File: src/rtl/fractal_sync_nd_local_rf.sv
// Local synchronization register file for a fractal sync node with N_DIMS
// independent dimensions. Each dimension resolves barrier requests against
// N_REGS_PER_DIM toggle entries and keeps a registered pending count.
// Optional entry expiry is enabled by defining FRACTAL_SYNC_ND_LOCAL_RF_TIMEOUT_EN.
module fractal_sync_nd_local_rf #(
  parameter int unsigned N_DIMS         = 2,
  parameter int unsigned N_PORTS        = 2,
  parameter int unsigned N_REGS_PER_DIM = 4,
  parameter int unsigned ID_WIDTH       = 4,
  parameter int unsigned TIMEOUT        = 256
) (
  input  logic                                                clk_i,
  input  logic                                                rst_ni,
  input  logic [N_DIMS-1:0][N_PORTS-1:0][ID_WIDTH-1:0]        id_i,
  input  logic [N_DIMS-1:0][N_PORTS-1:0]                      check_i,
  output logic [N_DIMS-1:0][N_PORTS-1:0]                      present_o,
  output logic [N_DIMS-1:0][N_PORTS-1:0]                      id_err_o,
  output logic [N_DIMS-1:0][N_PORTS-1:0]                      bypass_o,
  output logic [N_DIMS-1:0][N_PORTS-1:0]                      ignore_o,
  input  logic                                                flush_i,
  output logic [N_DIMS-1:0][$clog2(N_REGS_PER_DIM+1)-1:0]     pending_o,
  output logic [N_DIMS-1:0]                                   timeout_o,
  output logic [N_DIMS-1:0][ID_WIDTH-2:0]                     timeout_id_o
);

  localparam int unsigned IDX_W = ID_WIDTH - 1;
  localparam int unsigned CNT_W = $clog2(N_REGS_PER_DIM + 1);

  // Reject parameterisations the index arithmetic cannot support.
  if (N_DIMS < 1 || N_PORTS < 2 || N_REGS_PER_DIM < 1 || ID_WIDTH < 2 ||
      TIMEOUT < 2 || (ID_WIDTH - 1) < $clog2(N_REGS_PER_DIM)) begin : g_param_check
    $error("fractal_sync_nd_local_rf: illegal parameterisation");
  end

  logic [N_DIMS-1:0][N_REGS_PER_DIM-1:0] entry_q;
  logic [N_DIMS-1:0][N_REGS_PER_DIM-1:0] entry_d;
  logic [N_DIMS-1:0][N_REGS_PER_DIM-1:0] toggle;
  logic [N_DIMS-1:0][N_REGS_PER_DIM-1:0] expire;
  logic [N_DIMS-1:0][N_PORTS-1:0]        req_valid;
  logic [N_DIMS-1:0][N_PORTS-1:0]        dup;
  logic [N_DIMS-1:0][N_PORTS-1:0]        lower_dup;
  logic [N_DIMS-1:0][N_PORTS-1:0][IDX_W-1:0] idx;
  logic [N_DIMS-1:0][CNT_W-1:0]          pending_d;
  logic [N_DIMS-1:0][N_PORTS-1:0]        unused_id_lsb;

  // Decode local index and range-check each request.
  always_comb begin
    idx           = '0;
    req_valid     = '0;
    id_err_o      = '0;
    unused_id_lsb = '0;
    for (int unsigned d = 0; d < N_DIMS; d++) begin
      for (int unsigned p = 0; p < N_PORTS; p++) begin
        idx[d][p]           = id_i[d][p][ID_WIDTH-1:1];
        unused_id_lsb[d][p] = id_i[d][p][0];
        req_valid[d][p]     = check_i[d][p] &&
                              ({1'b0, idx[d][p]} < (IDX_W+1)'(N_REGS_PER_DIM));
        id_err_o[d][p]      = check_i[d][p] & ~req_valid[d][p];
      end
    end
  end

  // Find same-cycle requesters sharing an index; lower_dup marks non-leaders.
  always_comb begin
    dup       = '0;
    lower_dup = '0;
    for (int unsigned d = 0; d < N_DIMS; d++) begin
      for (int unsigned p = 0; p < N_PORTS; p++) begin
        for (int unsigned q = 0; q < N_PORTS; q++) begin
          if (q != p && req_valid[d][p] && req_valid[d][q] && idx[d][p] == idx[d][q]) begin
            dup[d][p] = 1'b1;
            if (q < p) lower_dup[d][p] = 1'b1;
          end
        end
      end
    end
  end

  // Lone requesters read their entry and schedule it to toggle.
  always_comb begin
    present_o = '0;
    bypass_o  = '0;
    ignore_o  = '0;
    toggle    = '0;
    for (int unsigned d = 0; d < N_DIMS; d++) begin
      for (int unsigned p = 0; p < N_PORTS; p++) begin
        bypass_o[d][p] = req_valid[d][p] & dup[d][p] & ~lower_dup[d][p];
        ignore_o[d][p] = req_valid[d][p] & lower_dup[d][p];
        for (int unsigned r = 0; r < N_REGS_PER_DIM; r++) begin
          if (req_valid[d][p] && !dup[d][p] && idx[d][p] == IDX_W'(r)) begin
            present_o[d][p] = entry_q[d][r];
            toggle[d][r]    = 1'b1;
          end
        end
      end
    end
  end

  // Next entry state and its population count; flush dominates.
  always_comb begin
    entry_d   = flush_i ? '0 : ((entry_q ^ toggle) & ~expire);
    pending_d = '0;
    for (int unsigned d = 0; d < N_DIMS; d++) begin
      for (int unsigned r = 0; r < N_REGS_PER_DIM; r++) begin
        pending_d[d] = pending_d[d] + CNT_W'(entry_d[d][r]);
      end
    end
  end

  // Entry storage and pending count.
  always_ff @(posedge clk_i or negedge rst_ni) begin
    if (!rst_ni) begin
      entry_q   <= '0;
      pending_o <= '0;
    end else begin
      entry_q   <= entry_d;
      pending_o <= pending_d;
    end
  end

`ifdef FRACTAL_SYNC_ND_LOCAL_RF_TIMEOUT_EN
  localparam int unsigned AGE_W = $clog2(TIMEOUT + 1);

  logic [N_DIMS-1:0][N_REGS_PER_DIM-1:0][AGE_W-1:0] age_q;
  logic [N_DIMS-1:0][N_REGS_PER_DIM-1:0][AGE_W-1:0] age_d;
  logic [N_DIMS-1:0]                                timeout_d;
  logic [N_DIMS-1:0][IDX_W-1:0]                     timeout_id_d;

  // An unmatched entry whose age hits TIMEOUT-1 expires at the next edge.
  always_comb begin
    expire       = '0;
    timeout_d    = '0;
    timeout_id_d = '0;
    for (int unsigned d = 0; d < N_DIMS; d++) begin
      for (int unsigned r = 0; r < N_REGS_PER_DIM; r++) begin
        expire[d][r] = entry_q[d][r] && (age_q[d][r] == AGE_W'(TIMEOUT - 1)) &&
                       !toggle[d][r] && !flush_i;
      end
      for (int r = int'(N_REGS_PER_DIM) - 1; r >= 0; r--) begin
        if (expire[d][r]) begin
          timeout_d[d]    = 1'b1;
          timeout_id_d[d] = IDX_W'(r);
        end
      end
    end
  end

  // Age counts edges while an entry stays set; restarts from zero when set.
  always_comb begin
    age_d = '0;
    for (int unsigned d = 0; d < N_DIMS; d++) begin
      for (int unsigned r = 0; r < N_REGS_PER_DIM; r++) begin
        if (entry_q[d][r] && entry_d[d][r]) age_d[d][r] = age_q[d][r] + AGE_W'(1);
      end
    end
  end

  // Age counters and the one-cycle expiry report.
  always_ff @(posedge clk_i or negedge rst_ni) begin
    if (!rst_ni) begin
      age_q        <= '0;
      timeout_o    <= '0;
      timeout_id_o <= '0;
    end else begin
      age_q        <= age_d;
      timeout_o    <= timeout_d;
      timeout_id_o <= timeout_id_d;
    end
  end
`else
  assign expire       = '0;
  assign timeout_o    = '0;
  assign timeout_id_o = '0;
`endif

endmodule

File: config.mk
export PLATFORM = ihp-sg13g2
export DESIGN_NAME = fractal_sync_nd_local_rf
export DESIGN_NICKNAME = d
export VERILOG_FILES = /design/src/rtl/fractal_sync_nd_local_rf.sv
export SDC_FILE = /design/constraint.sdc
export NUM_CORES = 1
export LEC_CHECK = 0
export BUFFER_PORTS_ARGS = -buffer_cell sg13g2_buf_2
export CAP_MARGIN = 20
export CORE_MARGIN = 20
export CORE_UTILIZATION = 50
export DETAILED_ROUTE_END_ITERATION = 16
export PLACE_DENSITY_LB_ADDON = 0.08
export SYNTH_ARGS = -nofsm -noshare
export SYNTH_HDL_FRONTEND = slang
export SYNTH_SLANG_ARGS = --single-unit
File: constraint.sdc
create_clock -name clk_i -period 1.45 [get_ports clk_i]
set_input_delay 0 -clock clk_i [delete_from_list [all_inputs] [get_ports clk_i]]
set_output_delay 0 -clock clk_i [all_outputs]
set_load 0.1 [all_outputs]
==> results.env, run 1 <==
OUTCOME='finished, final reports clean'
WIRE_PER_INST_UM=24.3
TYPE_OF_ORIGIN_OF_THE_CRITICAL_PATH='input port'
CRIT_PATH_CELL_TRACE='dlygate4sd3_1 > buf_2 > buf_1 > nor3_1 > nand3_1 > nand2_1 > and4_1 > nor3_2'
ROUTED_WL_UM=4740
FIRST_PASS_GRT_WIRE_LENGTH_UM=7620
DIEWIDTH_UM=108
CTS.SINKS=14
YS_SEQ_AREA_FRAC=0.300
CELLINTERNALPOWER_uW=684
ANTENNA-DIODE-COUNT=0
P_LEAK_nW=115
PLACE_CONGESTION=0.512
CLK_LATENCY_WORST_SKEW_PAIR_NS=0.17
SYNTH_CELL_TYPE_COUNT=33
CTS_INSERTED_BUFFERS=3
YOSYSWARNINGCOUNT=1
CP_MAX_FO=5
SYNTHESIS.AREA_MM2=0.00229
NUMBER_OF_GLOBAL_ROUTE_VIAS_BEFORE_REPAIR=1250
POWER.DENSITY_mW_PER_MM2=388
DRT_DRC_VIOLATIONS_LEFT=0
DATA_ARRIVAL_TIME_OF_THE_WORST_PATH_NS=1.22
TAPCELL.INSERTED=0
CP-END-KIND='flip-flop'
TOTAL_SWITCHING_POWER_uW=320
PLACEMENT.IO_BUFFERS=36
TRITONCTS_CLOCK_TREE='built'
VDD_DROP_MAX_V=0.00348
CTSLONGESTPATHBUFFERS=2
POWER.SHARE.COMBINATIONAL=0.325
AREA.SEQUENTIAL_UM2=686
LENGTH_OF_THE_FIRST_DETAILED_ROUTING_PASS_IN_ITERATIONS=6
CORE_MM2=0.00432
INITIAL_CORE_UTIL=0.530
SYN_AREA_PER_CELL_UM2=14.3
LAYOUT_MIN_CYCLE_TIME_NS=1.16
DIE-AREA_MM2=0.0116
FINAL-SETUP-VIOL-COUNT=0
UNREPAIRED_SETUP_ENDPOINTS_AFTER_GLOBAL_ROUTING='false'
GRT_USE_TOTAL=0.0586
NUMBER_OF_ANTENNA_VIOLATIONS_AT_THE_FIRST_CHECK_IN_GLOBAL_ROUTING=0
INITIAL_DRC_COUNT=40
NETLIST_INSTANCES=160
MULTI_INPUT_GATE_AREA_IN_THE_FINAL_LAYOUT_MM2=0.00138
LAYOUT_COMMONEST_CELL='sg13g2_buf_2'
CTS.ROOT.BUFFER_CELL='sg13g2_buf_2'
CLKPWRFRAC=0.115
FINAL_ANTENNA_NET_COUNT=0
CTSHOLDBUFFERS=1
SEQUENTIALPOWERSHARE=0.560
DP_HPWL_UM=3940
TNS_NS=0
NNETSFINAL=220
CTS-RESIZED-GATES=0
YS_SEQ_ELEMENTS=14
PINS_OVER_THEIR_FANOUT_LIMIT=0
PIN_COUNT_OF_THE_BIGGEST_NET_ENTERING_GLOBAL_ROUTING=9
CRITICAL_PATH.MAX_STAGE_DELAY_NS=0.36
FP.DIEH_UM=108
PINS_OVER_SLEW_LIMIT=0
MAXCLOCKFREQUENCY_GHz=0.864
WORSTHOLDPATHTYPE='input port to asynchronous set/reset pin'
NUMBER_OF_PORTS_PLACED_ON_THE_DIE_BOUNDARY=53
REPORT.FINAL.HOLD_VIOL_COUNT=0
SYN2LAYOUT_AREA_GROWTH_PCT=13.0
TIMING.MAX_CAP.VIOLATIONS=0
WORST_CLOCK_SKEW_NS=0.00275
HOLD-WORST-SLACK_NS=0.0548
CTS_HTREE_LEVELS=1
DOMINANTREGCELLSYNTH='sg13g2_dfrbpq_1'
GRT_OVERFLOW_TOTAL=0
LAYOUT_COMMON_CELLS='39 x sg13g2_buf_2, 16 x sg13g2_o21ai_1, 14 x sg13g2_dfrbpq_1, 12 x sg13g2_tielo, 11 x sg13g2_xnor2_1'
FILLERINSTANCES=258
CP.REQUIRED_NS=1.52
VIASPERCELL=6.08
CRITICAL_PATH.SLOWEST_CELL='sg13g2_dlygate4sd3_1'
VIAS=1186
NUMBER_OF_STANDARD_CELL_ROWS_IN_THE_FLOORPLAN=17
TIMING.SETUP.CRITICAL_PATH_CLASS='input port to flip-flop'
FINAL.PERIOD_UTILIZATION=0.798
CLK_TRANSITION_REPORTED_PATHS_NS=0.08
SWSHARE=0.318
CTS_SETUP_BUFFERS=0
POST-LAYOUT-TOTAL-POWER_mW=1.00
DRIVE_GT1_FRAC=0.262
WORST_SLEW_PIN_SLEW_NS=0.242
SLEW_HEADROOM=0.903
registers in the layout, indices dropped and copies added, names as in the netlist:
name and flops:
pending_o 6, entry_q 8
synthesized netlist by cell type (all sizes together), types with 3 or more instances:
master  instances  area share
nand3           7       0.028
nand3b          7       0.039
or3             6       0.033
a21oi           9       0.040
inv             9       0.022
xnor2          11       0.070
nand2           5       0.016
a21o            3       0.017
buf            18       0.076
nor2            9       0.030
o21ai          16       0.063
nand2b          6       0.029
nor3           11       0.047
dfrbpq         14        0.30
nor2b           3       0.017
mux4            4       0.067
and2            7       0.028
area by class of cell:
type	instances	area share
clock buffer	3	0.0105
inverter	9	0.0196
multi-input combinational	118	0.533
sequential	14	0.265
tie	12	0.0337
timing repair buffer	39	0.138
worst max-delay path, delay by kind of cell:
family | cells | cell delay (ns)
buffers and inverters | 3 | 0.58
and+or+nand+nor | 5 | 0.65
worst paths after layout:
check	from	endpoint	slack [ns]	depth (start not counted)
max in group asynchronous	rst_ni	entry_q[1]	1.11	2
worst max-delay path	flush_i	pending_o[4]	0.29	8
worst max register to register	entry_q[1]	pending_o[1]	0.34	5
worst min register to register	entry_q[0]	entry_q[0]	0.51	3
worst min-delay path	rst_ni	pending_o[5]	0.05	1
min in group clk_i	id_i[6]	entry_q[0]	0.17	4
through the flow:
stage / utilization / std cells / area [um^2] / worst slack (ns)
floorplan: - / 171 / 2380 / 0.0421
global placement: 0.589 / 191 / 2540 / 0.380
detailed placement: 0.589 / 191 / 2540 / 0.385
CTS: 0.599 / 195 / 2590 / 0.277
global route: 0.599 / 195 / 2590 / 0.160
finish: 0.599 / 195 / 2590 / 0.293
logic make-up (layout without fill, tap and decap cells):
kind of cell	after synthesis	after routing	synth area share
and+or+nand+nor	69	69	0.307
AOI/OAI and AO/OA	32	32	0.143
buffers and inverters	27	51	0.0983
DFF	14	14	0.300
xor gates and xnor gates	13	13	0.0824
muxes	4	4	0.0666
other	1	12	0.00317
layer usage:
metal   global-route usage  wire [um]  up-vias
Metal5                   0         12        -
Metal4             0.00172         80        2
Metal3               0.100       2170       23
Metal2               0.137       2480      538
Metal1                   -          -      623
power by group through the flow:
stage | registers, mW | clock network, mW | logic (mW)
2_1_floorplan | 0.620 | 0 | 0.218
3_3_place_gp | 0.573 | 0 | 0.317
3_5_place_dp | 0.573 | 0 | 0.322
4_1_cts | 0.562 | 0.117 | 0.325
5_1_grt | 0.562 | 0.129 | 0.348
6_report | 0.562 | 0.115 | 0.326
Note: power is estimated with default switching activity, not from simulation.
==> inputs of run 2 (changes only) <==
- CORE_UTILIZATION: 50 -> 46
- clock period: 1.45 -> 1 ns (I/O delays scaled with it)
==> run 2 against run 1 <==
- the flow now finishes with violations (negative setup slack)
- clock power up 100%
- largest cell class unchanged
- sequential power up 47%
- critical path type is now flip-flop to flip-flop
- clock skew up 0.0019 ns
- sequential share of layout area down 2.5 points
- largest power group unchanged
- first-iteration DRC count rose to 3.1 times the previous value
- worst setup slack worse by 0.32 ns
==> results.env, run 2 (same netlist as run 1, synthesis figures left out) <==
GRTUSAGEMETAL3=0.105  # was 0.100
PLACE_CONGESTION=0.570  # was 0.512
FIRST_PASS_GRT_WIRE_LENGTH_UM=8450  # was 7620 um
DIE-AREA_MM2=0.0122  # was 0.0116 mm^2
INITIAL_CORE_UTIL=0.508  # was 0.530
LENGTH_OF_THE_FIRST_DETAILED_ROUTING_PASS_IN_ITERATIONS=4  # was 6
TIMING.SETUP.CRITICAL_PATH_CLASS='flip-flop to flip-flop'  # was input port to flip-flop
VIAS=1263  # was 1186
NUMBER_OF_PORTS_PLACED_ON_THE_DIE_BOUNDARY=53  # unchanged
CP.REQUIRED_NS=1.05  # was 1.52 ns
GRT_OVERFLOW_TOTAL=0  # unchanged
TOP_REGISTER='entry_q'  # unchanged
TIMING.MAX_CAP.VIOLATIONS=0  # unchanged
WIRE_PER_INST_UM=23.0  # was 24.3 um
TAPCELL.INSERTED=0  # unchanged
DATA_ARRIVAL_TIME_OF_THE_WORST_PATH_NS=1.08  # was 1.22 ns
CLKPWRFRAC=0.148  # was 0.115
DP_SLACK_NS=-0.0437  # was 0.385 ns
CLK_LATENCY_WORST_SKEW_PAIR_NS=0.18  # was 0.17 ns
VDD_DROP_MAX_V=0.00267  # was 0.00348 V
DIEWIDTH_UM=111  # was 108 um
FP.DIEH_UM=111  # was 108 um
UNREPAIRED_SETUP_ENDPOINTS_AFTER_GLOBAL_ROUTING='true'  # was false
GRTUSAGEMETAL2=0.144  # was 0.137
CP-END-KIND='flip-flop'  # unchanged
OUTCOME='finished, violations left'  # was finished, final reports clean
TRITONCTS_CLOCK_TREE='built'  # unchanged
FILLERINSTANCES=248  # was 258
FINAL-SETUP-VIOL-COUNT=3  # was 0
GLOBAL_ROUTING_USAGE_ON_METAL4=0.000783  # was 0.00172
SYN2LAYOUT_AREA_GROWTH_PCT=26.1  # was 13.0%
CTS.SINKS=14  # unchanged
FINAL_SETUP_SLACK_OF_THE_WORST_PATH_NS=-0.0275  # was 0.293 ns
DP_HPWL_UM=4340  # was 3940 um
NUMBER_OF_GLOBAL_ROUTE_VIAS_BEFORE_REPAIR=1380  # was 1250
PLACEDINSTANCEAREA_MM2=0.00275  # was 0.00254 mm^2
PIN_COUNT_OF_THE_BIGGEST_NET_ENTERING_GLOBAL_ROUTING=9  # unchanged
GRT_USE_TOTAL=0.0613  # was 0.0586
MAXCLOCKFREQUENCY_GHz=0.973
TYPE_OF_ORIGIN_OF_THE_CRITICAL_PATH='flip-flop'  # was input port
PINS_OVER_SLEW_LIMIT=0  # unchanged
NNETSFINAL=248  # was 220
LAYOUT_COMMON_CELLS='33 x sg13g2_buf_2, 29 x sg13g2_buf_1, 16 x sg13g2_o21ai_1, 12 x sg13g2_tielo, 11 x sg13g2_xnor2_1'  # was 39 x sg13g2_buf_2, 16 x sg13g2_o21ai_1, 14 x sg13g2_dfrbpq_1, 12 x sg13g2_tielo, 11 x sg13g2_xnor2_1
DRIVE_GT1_FRAC=0.274  # was 0.262
CLK_TRANSITION_REPORTED_PATHS_NS=0.05  # was 0.08 ns
SEQUENTIALPOWERSHARE=0.528  # was 0.560
POWER.SHARE.COMBINATIONAL=0.324  # was 0.325
CORE_MM2=0.00450  # was 0.00432 mm^2
INITIAL_DRC_COUNT=124  # was 40
VIASPERCELL=5.66  # was 6.08
CP_MAX_FO=5  # unchanged
DRT_DRC_VIOLATIONS_LEFT=0  # unchanged
WORSTHOLDPATHTYPE='input port to asynchronous set/reset pin'  # unchanged
CTSLONGESTPATHBUFFERS=2  # unchanged
MAX_FFS_PER_REGISTER=8  # unchanged
LARGESTREGISTERS='entry_q: 8 flops, pending_o: 6 flops'  # unchanged
SLEW_HEADROOM=0.913  # was 0.903
LAYOUT_MIN_CYCLE_TIME_NS=1.03
PINS_OVER_THEIR_FANOUT_LIMIT=0  # unchanged
CELLINTERNALPOWER_mW=1.07  # was 684 uW
LAYOUT.CELL_AREA.NON_FILLER_MM2=0.00289  # was 0.00259 mm^2
FINAL_ANTENNA_NET_COUNT=0  # unchanged
REPORT.FINAL.HOLD_VIOL_COUNT=0  # unchanged
FINAL.PERIOD_UTILIZATION=1.03
TOTAL_SWITCHING_POWER_uW=489  # was 320 uW
ANTENNA-DIODE-COUNT=0  # unchanged
LAYER_WITH_THE_HIGHEST_USAGE='Metal2'  # unchanged
PLACEMENT.IO_BUFFERS=36  # unchanged
CTS.ROOT.BUFFER_CELL='sg13g2_buf_4'  # was sg13g2_buf_2
ROUTED_WL_UM=5130  # was 4740 um
P_LEAK_nW=115  # about the same
LAYOUT_COMMONEST_CELL='sg13g2_buf_2'  # unchanged
CTS_INSERTED_BUFFERS=3  # unchanged
TNS_NS=-0.0467  # was 0 ns
CTS_HTREE_LEVELS=1  # unchanged
WORST_SLEW_PIN_SLEW_NS=0.219  # was 0.242 ns
NUMBER_OF_STANDARD_CELL_ROWS_IN_THE_FLOORPLAN=17  # unchanged
SWSHARE=0.314  # was 0.318
VIOLATED_CHECKS='negative setup slack'
POWER.DENSITY_mW_PER_MM2=540  # was 388 mW/mm^2
WORST_CLOCK_SKEW_NS=0.00460  # was 0.00275 ns
NUMBER_OF_ANTENNA_VIOLATIONS_AT_THE_FIRST_CHECK_IN_GLOBAL_ROUTING=0  # unchanged
-- run 2: cell type report --
cell class	count	area, um^2	area share
Clock buffer	3	43.5	0.0151
Tie cell	12	87.1	0.0302
Inverter	9	52.6	0.0182
Timing Repair Buffer	67	602	0.209
Sequential cell	14	693	0.240
Multi-Input combinational cell	118	1410	0.488
-- run 2: power groups by stage --
| stage | sequential [mW] | combinational (mW) | clock [mW] |
|---|---|---|---|
| detailed placement | 0.832 | 0.493 | 0 |
| global route | 0.827 | 0.539 | 0.257 |
| finish | 0.824 | 0.506 | 0.230 |
| floorplan | 0.899 | 0.318 | 0 |
| CTS | 0.822 | 0.499 | 0.236 |
| global placement | 0.831 | 0.483 | 0 |
-- run 2: through the flow --
step,std cells,hold WS [ns],utilization,total power [mW]
after global routing,223,0.0551,0.641,1.62
final,223,0.0594,0.641,1.56
after floorplan,171,0.0970,-,1.22
after detailed placement,218,0.198,0.611,1.33
after CTS,222,0.0604,0.633,1.56
after global placement,218,0.188,0.611,1.31
-- run 2: repair_timing --
item | CTS | global route
hold buffers | 1 | 0
setup endpoints to repair | 6 | 9
endpoints found under the hold margin | 1 | 0
pin swaps | 5 | 9
resized for setup | 6 | 8
setup buffers | 0 | 1
-- run 2: final timing paths --
| path | startpoint | to | slack [ns] | cells past startpoint |
|---|---|---|---|---|
| setup / recovery | entry_q[1] | pending_o[0] | -0.03 | 6 |
| hold / removal | rst_ni | entry_q[5] | 0.06 | 1 |
| setup reg to reg | entry_q[1] | pending_o[0] | -0.03 | 6 |
| hold reg to reg | entry_q[5] | entry_q[5] | 0.45 | 3 |
| max in group asynchronous | rst_ni | pending_o[0] | 0.66 | 2 |
| min in group clk_i | flush_i | pending_o[3] | 0.09 | 3 |
-- run 2: worst max-delay path, stage by stage, from the launching register on --
cell and delay (ns):
sg13g2_dfrbpq_2 0.21, sg13g2_nor4_2 0.14, sg13g2_or3_1 0.16, sg13g2_buf_1 0.09, sg13g2_a22oi_1 0.06, sg13g2_o21ai_1 0.13
sg13g2_xnor2_1 0.11
-- run 2: layer usage --
layer	part of all wire	wire length, um	vias up
Metal1	-	-	681
Metal2	0.48	2460	555
Metal3	0.50	2560	27
Metal4	0.022	114	0
Metal5	0	0	-
